$ cat src/rtl/rsc_pkg.sv
// Shared types for the RSC constituent encoder: FSM encoding, output pair layout,
// LTE default polynomials and the masked XOR-reduce used for feedback and parity.
package rsc_pkg;

   typedef enum logic {
      ENC  = 1'b0,
      TAIL = 1'b1
   } rsc_state_e;

   typedef struct packed {
      logic x;
      logic z;
      logic tail;
      logic last;
   } rsc_pair_t;

   localparam logic [3:0] RSC_G_FB_LTE = 4'b1101;
   localparam logic [3:0] RSC_G_FF_LTE = 4'b1011;

   // Wide enough for the largest legal memory (M = 6).
   localparam int RSC_VEC_W = 8;

   function automatic logic rsc_parity(input logic [RSC_VEC_W-1:0] vec,
                                       input logic [RSC_VEC_W-1:0] poly);
      return ^(vec & poly);
   endfunction

endpackage

$ cat src/rtl/rsc_out_stage.sv
// One-deep valid/ready slice for {x, z, tail, last}, latency 1, full throughput.
// Holds its pair while pop_rdy is low; free says a push can land this cycle.
module rsc_out_stage
   import rsc_pkg::*;
(
   input  logic       clk,
   input  logic       rst_N,
   input  logic       push_vld,
   input  logic [3:0] push_dat,
   output logic       free,
   output logic       pop_vld,
   output logic [3:0] pop_dat,
   input  logic       pop_rdy
);

   logic      vld_q, vld_d;
   rsc_pair_t dat_q, dat_d;

   assign free    = !vld_q || pop_rdy;
   assign pop_vld = vld_q;
   assign pop_dat = dat_q;

   always_comb begin
      vld_d = vld_q;
      dat_d = dat_q;
      if (push_vld && free) begin
         vld_d = 1'b1;
         dat_d = rsc_pair_t'(push_dat);
      end else if (pop_rdy) begin
         vld_d = 1'b0;
      end
   end

   always_ff @(posedge clk or negedge rst_N) begin
      if (!rst_N) begin
         vld_q <= 1'b0;
         dat_q <= '0;
      end else begin
         vld_q <= vld_d;
         dat_q <= dat_d;
      end
   end

endmodule

$ cat src/rtl/rsc_param.sv
// Parametrised RSC encoder with block framing and K_MAX guard, latency 1, stalls on out_ready.
// RSC_PARAM_TERM_EN adds M trellis-termination pairs per block; otherwise the final state is dropped.
module rsc_param
   import rsc_pkg::*;
#(
   parameter int         M     = 3,
   parameter logic [M:0] G_FB  = (M+1)'(RSC_G_FB_LTE),
   parameter logic [M:0] G_FF  = (M+1)'(RSC_G_FF_LTE),
   parameter int         K_MAX = 6144
) (
   input  logic clk,
   input  logic rst_N,
   input  logic in_valid,
   input  logic in_bit,
   input  logic in_last,
   output logic in_ready,
   output logic out_valid,
   output logic out_x,
   output logic out_z,
   output logic out_tail,
   output logic out_last,
   input  logic out_ready,
   output logic blk_err
);

   localparam int CW = $clog2(K_MAX + 1);
`ifdef RSC_PARAM_TERM_EN
   localparam logic TERM = 1'b1;
`else
   localparam logic TERM = 1'b0;
`endif

   if (M < 2 || M > 6 || G_FB[0] != 1'b1) begin : g_bad_cfg
      $error("rsc_param: M must be 2..6 and G_FB[0] must be 1");
   end

   rsc_state_e    state_q, state_d;
   logic [M-1:0]  r_q, r_d;          // r_q[0] holds r[1], the newest bit
   logic [CW-1:0] cnt_q, cnt_d;
   logic [2:0]    tcnt_q, tcnt_d;
   logic          run_q;
   logic          blk_err_q, blk_err_d;

   logic      f, ffr, a;
   logic      at_limit, close_blk;
   logic      stage_free, push_vld;
   rsc_pair_t pair, pop;
   logic [3:0] pop_dat;

   assign f         = rsc_parity(RSC_VEC_W'(r_q), RSC_VEC_W'(G_FB[M:1]));
   assign ffr       = rsc_parity(RSC_VEC_W'(r_q), RSC_VEC_W'(G_FF[M:1]));
   assign at_limit  = (cnt_q == CW'(K_MAX - 1));
   assign close_blk = in_last || at_limit;
   assign in_ready  = run_q && (state_q == ENC) && stage_free;

   always_comb begin
      state_d   = state_q;
      r_d       = r_q;
      cnt_d     = cnt_q;
      tcnt_d    = tcnt_q;
      blk_err_d = 1'b0;
      push_vld  = 1'b0;
      pair      = '0;
      a         = 1'b0;
      case (state_q)
         ENC: begin
            if (in_valid && in_ready) begin
               a        = in_bit ^ f;
               push_vld = 1'b1;
               pair.x   = in_bit;
               pair.z   = (G_FF[0] & a) ^ ffr;
               r_d      = {r_q[M-2:0], a};
               cnt_d    = cnt_q + CW'(1);
               if (close_blk) begin
                  cnt_d     = '0;
                  blk_err_d = !in_last;
                  if (TERM) begin
                     state_d = TAIL;
                  end else begin
                     pair.last = 1'b1;
                     r_d       = '0;
                  end
               end
            end
         end
         TAIL: begin
            // Feeding u = f forces a = 0, so M shifts drain the trellis to state 0.
            if (stage_free) begin
               push_vld  = 1'b1;
               pair.x    = f;
               pair.z    = ffr;
               pair.tail = 1'b1;
               r_d       = {r_q[M-2:0], 1'b0};
               tcnt_d    = tcnt_q + 3'd1;
               if (tcnt_q == 3'(M - 1)) begin
                  pair.last = 1'b1;
                  tcnt_d    = '0;
                  r_d       = '0;
                  state_d   = ENC;
               end
            end
         end
         default: state_d = ENC;
      endcase
   end

   always_ff @(posedge clk or negedge rst_N) begin
      if (!rst_N) begin
         state_q   <= ENC;
         r_q       <= '0;
         cnt_q     <= '0;
         tcnt_q    <= '0;
         run_q     <= 1'b0;
         blk_err_q <= 1'b0;
      end else begin
         state_q   <= state_d;
         r_q       <= r_d;
         cnt_q     <= cnt_d;
         tcnt_q    <= tcnt_d;
         run_q     <= 1'b1;
         blk_err_q <= blk_err_d;
      end
   end

   rsc_out_stage u_out_stage (
      .clk      (clk),
      .rst_N    (rst_N),
      .push_vld (push_vld),
      .push_dat (pair),
      .free     (stage_free),
      .pop_vld  (out_valid),
      .pop_dat  (pop_dat),
      .pop_rdy  (out_ready)
   );

   assign pop      = rsc_pair_t'(pop_dat);
   assign out_x    = pop.x;
   assign out_z    = pop.z;
   assign out_tail = TERM ? pop.tail : 1'b0;
   assign out_last = pop.last;
   assign blk_err  = blk_err_q;

endmodule

$ cat config.mk
export PLATFORM = asap7
export DESIGN_NAME = rsc_param
export DESIGN_NICKNAME = d
export VERILOG_FILES = /design/src/rtl/rsc_pkg.sv /design/src/rtl/rsc_out_stage.sv /design/src/rtl/rsc_param.sv
export SDC_FILE = /design/constraint.sdc
export NUM_CORES = 1
export LEC_CHECK = 0
export ABC_AREA = 1
export BUFFER_PORTS_ARGS = -buffer_cell BUFx2_ASAP7_75t_R
export CORE_UTILIZATION = 40
export CORNER = TC
export DETAILED_ROUTE_END_ITERATION = 8
export RECOVER_POWER = 50
export SYNTH_ARGS = -nofsm -noshare
export SYNTH_HDL_FRONTEND = slang
export SYNTH_SLANG_ARGS = --single-unit
$ cat constraint.sdc
# times in ps, capacitances in fF
create_clock -name clk -period 270 [get_ports clk]
set_input_delay 13.5 -clock clk [delete_from_list [all_inputs] [get_ports clk]]
set_output_delay 13.5 -clock clk [all_outputs]
set_load 0.5 [all_outputs]
==> metrics, run 1 <==
M4 Use GR=1.72%; critical path endpoint category=flip-flop; placed cells=around 260; Overflow after GRT=0; Area after DPL=about 27 sq um; detailed-route DRC error count=0; M3 usage=a little under an eighth; final instance area=between 20 and 30 sq um; Nets=between 200 and 250; worst path required time=around 300 ps; Setup crit start kind=flip-flop; post-DP HPWL=roughly 280 um; post-synthesis register bit count=26; Max Root-Sink Buffers=2; Post-Syn Instances=around 160; ratio of final minimum period to clock period=between 90 and 100%; Core Region=~58 sq um; clock latency on the worst-skew pair=~51 ps; min-delay worst type=input pin to async pin; H-tree Lvls=1; total track usage=~5.4%; Max Clock Freq=between 3 and 4 GHz; layout overhead on the synthesized area=21.2%; row count=28; fraction of registers with async set or reset after synthesis=100%; Synth top cells by count=DFFASRHQNx1 (26), INVx1 (21), NOR2x1 (19), NAND2x1 (11), OAI21x1 (11); synth warn=1; Clk pin slew, worst setup/hold paths=45 ps; Leakage=19.7 nW; Most Crowded Layer GR=M2; Mapped Area=roughly 23 sq um; Slew @ Worst Pin=115 ps; Fillers=just over 300; total wire length=between 300 and 400 um; Die X=between 9 and 10 um; Mean Syn Cell Area=0.146 sq um; Crit. Startpoint=u_out_stage.pop_vld; Peak VDD IR=roughly 2.7 mV; final setup fails=0; number of global-route vias before repair=roughly 1,500; most area-consuming cells after synthesis=DFFASRHQNx1 (42%), NOR2x1 (7.1%), OAI21x1 (5.5%); M2 usage=a little under an eighth; final hold vios=0; Initial Utilization=between 40% and 50%; Buffers on Ports=11; WL per Instance=between 1 and 1.5 um; die height=9.66 um; # IOs=13; Setup Crit Path Kind=flip-flop to flip-flop; DR iter-0 viols=31; most used flip-flop cell after synthesis=DFFASRHQNx1; Synth top area share=42.0%; Slew headroom=between 60% and 70%; Power Density=between 8000 and 9000 nW/um^2; RD Place Congestion=between 0.5 and 0.6; cell taking the most area after synthesis=DFFASRHQNx1; routed vias=roughly 1,500; Root Driver=BUFx2; die area=slightly above 90 sq um; clock net sink count=26; largest net degree at the start of global routing=27; clock skew=~5.6 ps; first-pass GRT wire length=about 630 um; Final ANT Viol Nets=0; ratio of cells with drive above 1 in the final layout=31.8%; RSZ-0062 raised after global routing=yes; CTS tree=done; most numerous cell in the Yosys netlist=DFFASRHQNx1; fin. max-slew vios=0; vias per inst=5.40; Worst EP arrival=between 200 and 300 ps; cts bufs inserted=3; Finished Layout Cells=roughly 270; drt pass-1 iters=2; status=completed; Ant. Diodes=0; crit-path max FO=7; FF-to-FF Start=u_out_stage.pop_vld; # Max-Cap Violations=0; Period minus WS final=between 200 and 300 ps; count of cell types in the netlist=30; register area share after synthesis=between 40% and 50%
cell usage in the layout (no fill, tap or decap):
cell type    synthesis  layout
AND2x2               5       5
AND2x6               1       1
AND3x1               4       4
AND3x2               4       4
AO21x1              10      10
AOI21x1              5       5
AOI22x1              2       2
BUFx2                1      23
BUFx3                0       8
BUFx4f               0       1
BUFx8                0       1
DFFASRHQNx1         26      26
INVx1               21      20
INVx2                1       2
INVx3                1       1
INVx5                0       1
NAND2x1             11      11
NAND2x2              6       6
NAND3x1              4       4
NOR2x1              19      19
NOR2x2               6       6
NOR3x1               2       2
NOR3x2               1       1
OA21x2               3       3
OAI21x1             11      11
OR3x1                5       5
TIEHIx1              1      27
TIELOx1              1       1
XNOR2x2              2       2
XOR2x1               1       1
XOR2x2               4       4
critical path, cell delays in order, from the launching register on:
cell and delay, ps:
DFFASRHQNx1 78, NOR2x2 25, NOR2x2 21, NAND2x2 27
BUFx4f 34, NOR2x2 19, NAND2x1 13, AND3x2 28
through the flow:
stage	util [%]	power, mW	hold slack [ps]	TNS [ps]	setup WS (ps)
after floorplan	-	0.179	-7.66	0	26.0
after global placement	47.2	0.195	29.5	0	18.0
after detailed placement	47.2	0.195	29.8	0	11.4
after CTS	49.0	0.254	2.27	0	5.42
after global routing	49.4	0.262	4.33	-0.861	-0.861
final	49.4	0.252	3.73	0	7.94
path summary, 6_finish.rpt:
kind | slack (ps) | depth (start not counted) | to
max | 8 | 7 | cnt_q[8]
min | 4 | 3 | cnt_q[7]
max reg2reg | 8 | 7 | cnt_q[8]
min reg2reg | 54 | 1 | u_out_stage.pop_dat[3]
max in group asynchronous | 237 | 3 | cnt_q[2]
min in group clk | 4 | 4 | cnt_q[9]
sequential cells by signal (all words and copies together) (netlist names):
name / count
run_q: 1
r_q: 3
tcnt_q: 3
blk_err: 1
u_out_stage.pop_vld: 1
cnt_q: 13
state_q: 1
u_out_stage.pop_dat: 3
metal layers:
metal / vias up / routed length [um]
M7: - / 0
M6: 0 / 0
M5: 0 / 8
M4: 10 / 24
M3: 59 / 189
M2: 816 / 147
M1: 589 / -
cell families after synthesis:
logic type,Yosys count,synth area share [%]
compound gates,31,14.2
other cells,2,0.373
simple gates,68,31.7
xor+xnor,7,4.84
buf+inv,27,6.89
flops,26,42.0
power breakdown:
group          switching [mW]  total (mW)  internal [mW]
Clock                  0.0342      0.0582         0.0240
Sequential             0.0119       0.110         0.0977
Combinational          0.0435      0.0844         0.0409
area by class of cell:
class                   instances  area [sq um]  share of cell area (%)
inverters                      24          1.17                    4.10
well taps                      56          1.63                    5.74
repair buffers                 29          2.27                    7.99
clock buffers                   4         0.394                    1.38
tie cells                      28          1.22                    4.30
multi-input cells             106          11.9                    41.9
flip-flops and latches         26          9.86                    34.6
repair_timing:
item / 4_1_cts / 5_1_grt
setup endpoints to repair: 0 / 5
hold endpoints to repair: 33 / 0
setup buffers: 0 / 2
hold buffers: 9 / 0
gates resized for setup: 0 / 3
Power figures use the tool's default switching activity.
==> inputs of run 2 (changes only) <==
--- a/config.mk
+++ b/config.mk
@@ -10,7 +10,9 @@
 export CORE_UTILIZATION = 40
 export CORNER = TC
 export DETAILED_ROUTE_END_ITERATION = 8
+export PLACE_DENSITY_LB_ADDON = 0.2
 export RECOVER_POWER = 50
+export SKIP_CTS_REPAIR_TIMING = 1
 export SYNTH_ARGS = -nofsm -noshare
 export SYNTH_HDL_FRONTEND = slang
 export SYNTH_SLANG_ARGS = --single-unit
==> constraint.sdc (replaced) <==
# times in ps, capacitances in fF
create_clock -name clk -period 270 [get_ports clk]
set_input_delay 54 -clock clk [delete_from_list [all_inputs] [get_ports clk]]
set_output_delay 54 -clock clk [all_outputs]
set_load 0.5 [all_outputs]
==> metrics, run 2 (synthesis results as in run 1) <==
Reg2Reg Setup Slack=about 9.5 ps; crit-path max FO=15; layout overhead on the synthesized area=18.1%; RSZ-0062 raised after global routing=no; post-DP HPWL=~300 um; Period minus WS final=around 260 ps; critical path capture point=cnt_q[5]; first-pass GRT wire length=between 600 and 700 um; WP depth=6; Power Density=around 8700 nW/um^2; hold_ws=roughly 7.0 ps; Clk pin slew, worst setup/hold paths=~48 ps; min-delay worst type=input pin to flip-flop; Die X=slightly below 10 um; most frequent cells in the layout=TIEHIx1 (27), DFFASRHQNx1 (26), INVx1 (21), NOR2x1 (19), BUFx2 (14); DR iter-0 viols=45; clock net sink count=26; Crit. Startpoint=u_out_stage.pop_vld; Biggest register=cnt_q; Total Power=0.242 mW; Final ANT Viol Nets=0; Nets=around 220; max reg flops=13; Slowest-stage cell, CP=DFFASRHQNx1; number of global-route vias before repair=around 1,400; ratio of final minimum period to clock period=a little over nine tenths; Peak VDD IR=just under 2 mV; setup TNS=0 ps; H-tree Lvls=1; Crit path buffers/inverters=1; row count=28; Area after DPL=27.2 sq um; clock latency on the worst-skew pair=~52 ps; worst path required time=306 ps; fin. max-slew vios=0; Ant. Diodes=0; total wire length=around 370 um; Overflow after GRT=0; Leakage=18.9 nW; Slew headroom=between 60 and 70%; Final Util=a little under 50%; FF-to-FF Start=u_out_stage.pop_vld; Worst path top cell family by delay=simple AND/OR/NAND/NOR gates; Slew @ Worst Pin=114 ps; Worst EP arrival=between 200 and 300 ps; # IOs=13; total track usage=5.65%; most common cell after layout, fill and taps aside=TIEHIx1; # Max-Cap Violations=0; Buffers on Ports=11; ratio of cells with drive above 1 in the final layout=between 20% and 30%; Core Region=around 58 sq um; die area=~93 sq um; largest net degree at the start of global routing=27; status=completed; drt pass-1 iters=2; max incr delay on CP=78 ps; Setup Crit Path Kind=flip-flop to flip-flop; routed vias=1,431; Max Clock Freq=about 3.8 GHz; final instance area=27.7 sq um; RD Place Congestion=a little over 0.5; Crit Reg-Reg Endpoint=cnt_q[5]; final setup fails=0; die height=about 9.7 um; Reg2Reg Depth=6; cts bufs inserted=3; critical path endpoint category=flip-flop; Root Driver=BUFx2; vias per inst=about 5.4; final hold vios=0; Setup crit start kind=flip-flop; crit-path cells=NOR2x2 > NOR2x2 > NAND2x2 > INVx5 > NAND2x2 > AND3x2; Max Root-Sink Buffers=2; clock skew=between 6 and 7 ps; Initial Utilization=40.8%; WL per Instance=between 1 and 1.5 um; CTS tree=done; detailed-route DRC error count=0
==> run 2: final cells by class <==
cell class | count | area (sq um)
Clock buffer | 3 | 0.219
Clock inverter | 1 | 0.0729
Fill cell | 346 | 29.8
Inverter | 24 | 1.15
Multi-Input combinational cell | 106 | 11.9
Sequential cell | 26 | 9.86
Tap cell | 56 | 1.63
Tie cell | 28 | 1.22
Timing Repair Buffer | 20 | 1.65
==> run 2: where the power goes <==
group | internal [mW] | switching (mW)
logic | 0.0398 | 0.0434
registers | 0.0976 | 0.0120
clock network | 0.0132 | 0.0359
total | 0.151 | 0.0914
==> run 2: stage by stage <==
step                setup slack (ps)  instances
floorplan                       26.0        187
global placement                17.2        258
detailed placement              17.0        258
CTS                             7.18        262
global route                    1.04        264
finish                          9.52        264
==> run 2: worst min-delay path by stage <==
stage	depth (start not counted)	to	from	slack, ps
after global placement	1	u_out_stage.pop_dat[3]	u_out_stage.pop_dat[3]	57
final	2	blk_err	in_last	7
after global routing	2	blk_err	in_last	4
after CTS	2	blk_err	in_last	6
after detailed placement	1	u_out_stage.pop_dat[3]	u_out_stage.pop_dat[3]	59
after floorplan	0	blk_err	rst_N	33
==> run 2: worst reg2reg max path, delay by kind of cell (launching register included) <==
kind	cells	stage delay, ps
buffers and inverters	1	25
DFF	1	78
and+or+nand+nor	5	141
==> run 2: metal layers <==
| layer | track usage (%) | vias to the layer above | wire [um] |
|---|---|---|---|
| M1 | - | 569 | - |
| M2 | 13.0 | 816 | 154 |
| M3 | 11.3 | 37 | 191 |
| M4 | 1.59 | 9 | 20 |
| M5 | 1.61 | 0 | 8 |
| M6 | 0 | 0 | 0 |
| M7 | 0 | - | 0 |
==> inputs of run 3 (changes only) <==
--- a/config.mk
+++ b/config.mk
@@ -5,7 +5,6 @@
 export SDC_FILE = /design/constraint.sdc
 export NUM_CORES = 1
 export LEC_CHECK = 0
-export ABC_AREA = 1
 export BUFFER_PORTS_ARGS = -buffer_cell BUFx2_ASAP7_75t_R
 export CORE_UTILIZATION = 40
 export CORNER = TC
==> metrics, run 3 <==
Max Root-Sink Buffers=2; max reg flops=13; Initial Utilization=just over 40%; post-DP HPWL=~300 um; Nets=201; Setup Crit Path Kind=flip-flop to flip-flop; Setup crit start kind=flip-flop; layout overhead on the synthesized area=18.7%; hold_ws=around 13 ps; CTS tree=done; WL per Instance=around 1.6 um; count of cell types in the netlist=32; most numerous cell in the Yosys netlist=DFFASRHQNx1; most used flip-flop cell after synthesis=DFFASRHQNx1; detailed-route DRC error count=0; register area=9.86 sq um; die area=slightly below 90 sq um; final hold vios=0; routed vias=around 1,500; Mean Syn Cell Area=0.146 sq um; Max Clock Freq=between 3 and 4 GHz; most common cell after layout, fill and taps aside=TIEHIx1; fraction of registers with async set or reset after synthesis=between 90% and 100%; DR iter-0 viols=31; multi-input logic area=around 10 sq um; Clk pin slew, worst setup/hold paths=about 44 ps; clock net sink count=26; Slew @ Worst Pin=115 ps; cell taking the most area after synthesis=DFFASRHQNx1; Final Util=48.6%; Core Region=around 54 sq um; ratio of cells with drive above 1 in the final layout=28.9%; first-pass GRT wire length=655 um; Overflow after GRT=0; Fillers=about 300; post-synthesis register bit count=26; Ant. Diodes=0; largest net degree at the start of global routing=27; Peak VDD IR=about 2.7 mV; Mapped Area=between 20 and 25 sq um; drt pass-1 iters=2; Worst EP arrival=around 320 ps; vias per inst=6.04; RSZ-0062 raised after global routing=no; crit-path cells=BUFx3 > INVx4 > OR4x1 > BUFx3 > OR3x1 > OA211x2; worst path required time=324 ps; Slowest-stage cell, CP=DFFASRHQNx1; register area share after synthesis=roughly 45%; Post-Syn Instances=150; Worst path top cell family by delay=simple AND/OR/NAND/NOR gates; Synth top cells by count=DFFASRHQNx1 (26), INVx1 (20), AO21x1 (11), OR3x1 (9); synth warn=1; Root Driver=BUFx2; clock skew=between 5 and 6 ps; number of global-route vias before repair=1,417; H-tree Lvls=1; total wire length=391 um; Critical Path Most Common Cell=BUFx3; Buffers on Ports=11; clock latency on the worst-skew pair=roughly 50 ps; die height=9.40 um; critical path endpoint category=flip-flop; Leakage=around 17 nW; cts bufs inserted=3; min-delay worst type=input pin to async pin; fin. max-slew vios=0; crit-path max FO=10; final setup fails=0; # IOs=13; Die X=~9.4 um; Crit path buffers/inverters=3; Power Density=around 13,000 nW/um^2; Final ANT Viol Nets=0; Period minus WS final=~260 ps; ratio of final minimum period to clock period=a little over nine tenths; Synth top area share=between 40 and 50%; most area-consuming cells after synthesis=DFFASRHQNx1 (45%), AO21x1 (4.4%), INVx1 (4.0%); total track usage=approximately 5.8%; row count=27; most frequent cells in the layout=TIEHIx1 (27), DFFASRHQNx1 (26), INVx1 (20), BUFx2 (14), AO21x1 (11); status=completed; Biggest register=cnt_q; Slew headroom=around 64%; # Max-Cap Violations=0; RD Place Congestion=between 0.5 and 0.6; max incr delay on CP=~72 ps
-- run 3: per-layer routing --
layer	track usage [%]	vias to the layer above	wire (um)
M2	12.4	838	155
M5	1.80	0	10
M1	-	588	-
M6	0	0	0
M4	1.54	13	20
M3	12.3	58	204
M7	0	-	0
-- run 3: per-stage QoR --
stage          TNS [ps]  area (sq um)  instances  worst slack, ps  total power, mW
6_report              0          26.0        248             5.55            0.336
5_1_grt               0          26.0        248            0.516            0.349
4_1_cts           -1.77          25.9        247            -1.77            0.337
3_5_place_dp          0          25.5        243             12.9            0.281
3_3_place_gp          0          25.5        243             15.7            0.278
2_1_floorplan         0          23.1        176             24.1            0.256
-- run 3: final timing paths --
path                       cells after the start                      to                    from  slack [ps]
setup / recovery                               6                cnt_q[5]                 state_q           6
max in group asynchronous                      1                  r_q[1]                   rst_N         229
setup reg to reg                               6                cnt_q[5]                 state_q           6
hold reg to reg                                1  u_out_stage.pop_dat[2]  u_out_stage.pop_dat[2]          55
min in group clk                               3                cnt_q[6]                 in_last          36
hold / removal                                 1                cnt_q[2]                   rst_N          13
-- run 3: report_power, final --
group	internal (mW)	switching [mW]	total (mW)
combinational	0.0656	0.0601	0.126
clock	0.0240	0.0342	0.0582
sequential	0.124	0.0283	0.152
-- run 3: logic make-up after synthesis --
kind of cell	synth area share, %
xor gates and xnor gates	3.66
other	0.399
DFF	44.9
and+or+nand+nor	20.7
AOI/OAI and AO/OA	22.7
buffers and inverters	7.51
-- run 3: final cells by class --
cell class	count	share of cell area [%]
tie	28	4.71
inverter	21	3.70
tap	54	6.05
clock buffer	4	1.51
timing repair buffer	21	6.44
sequential	26	37.9
multi-input combinational	94	39.7
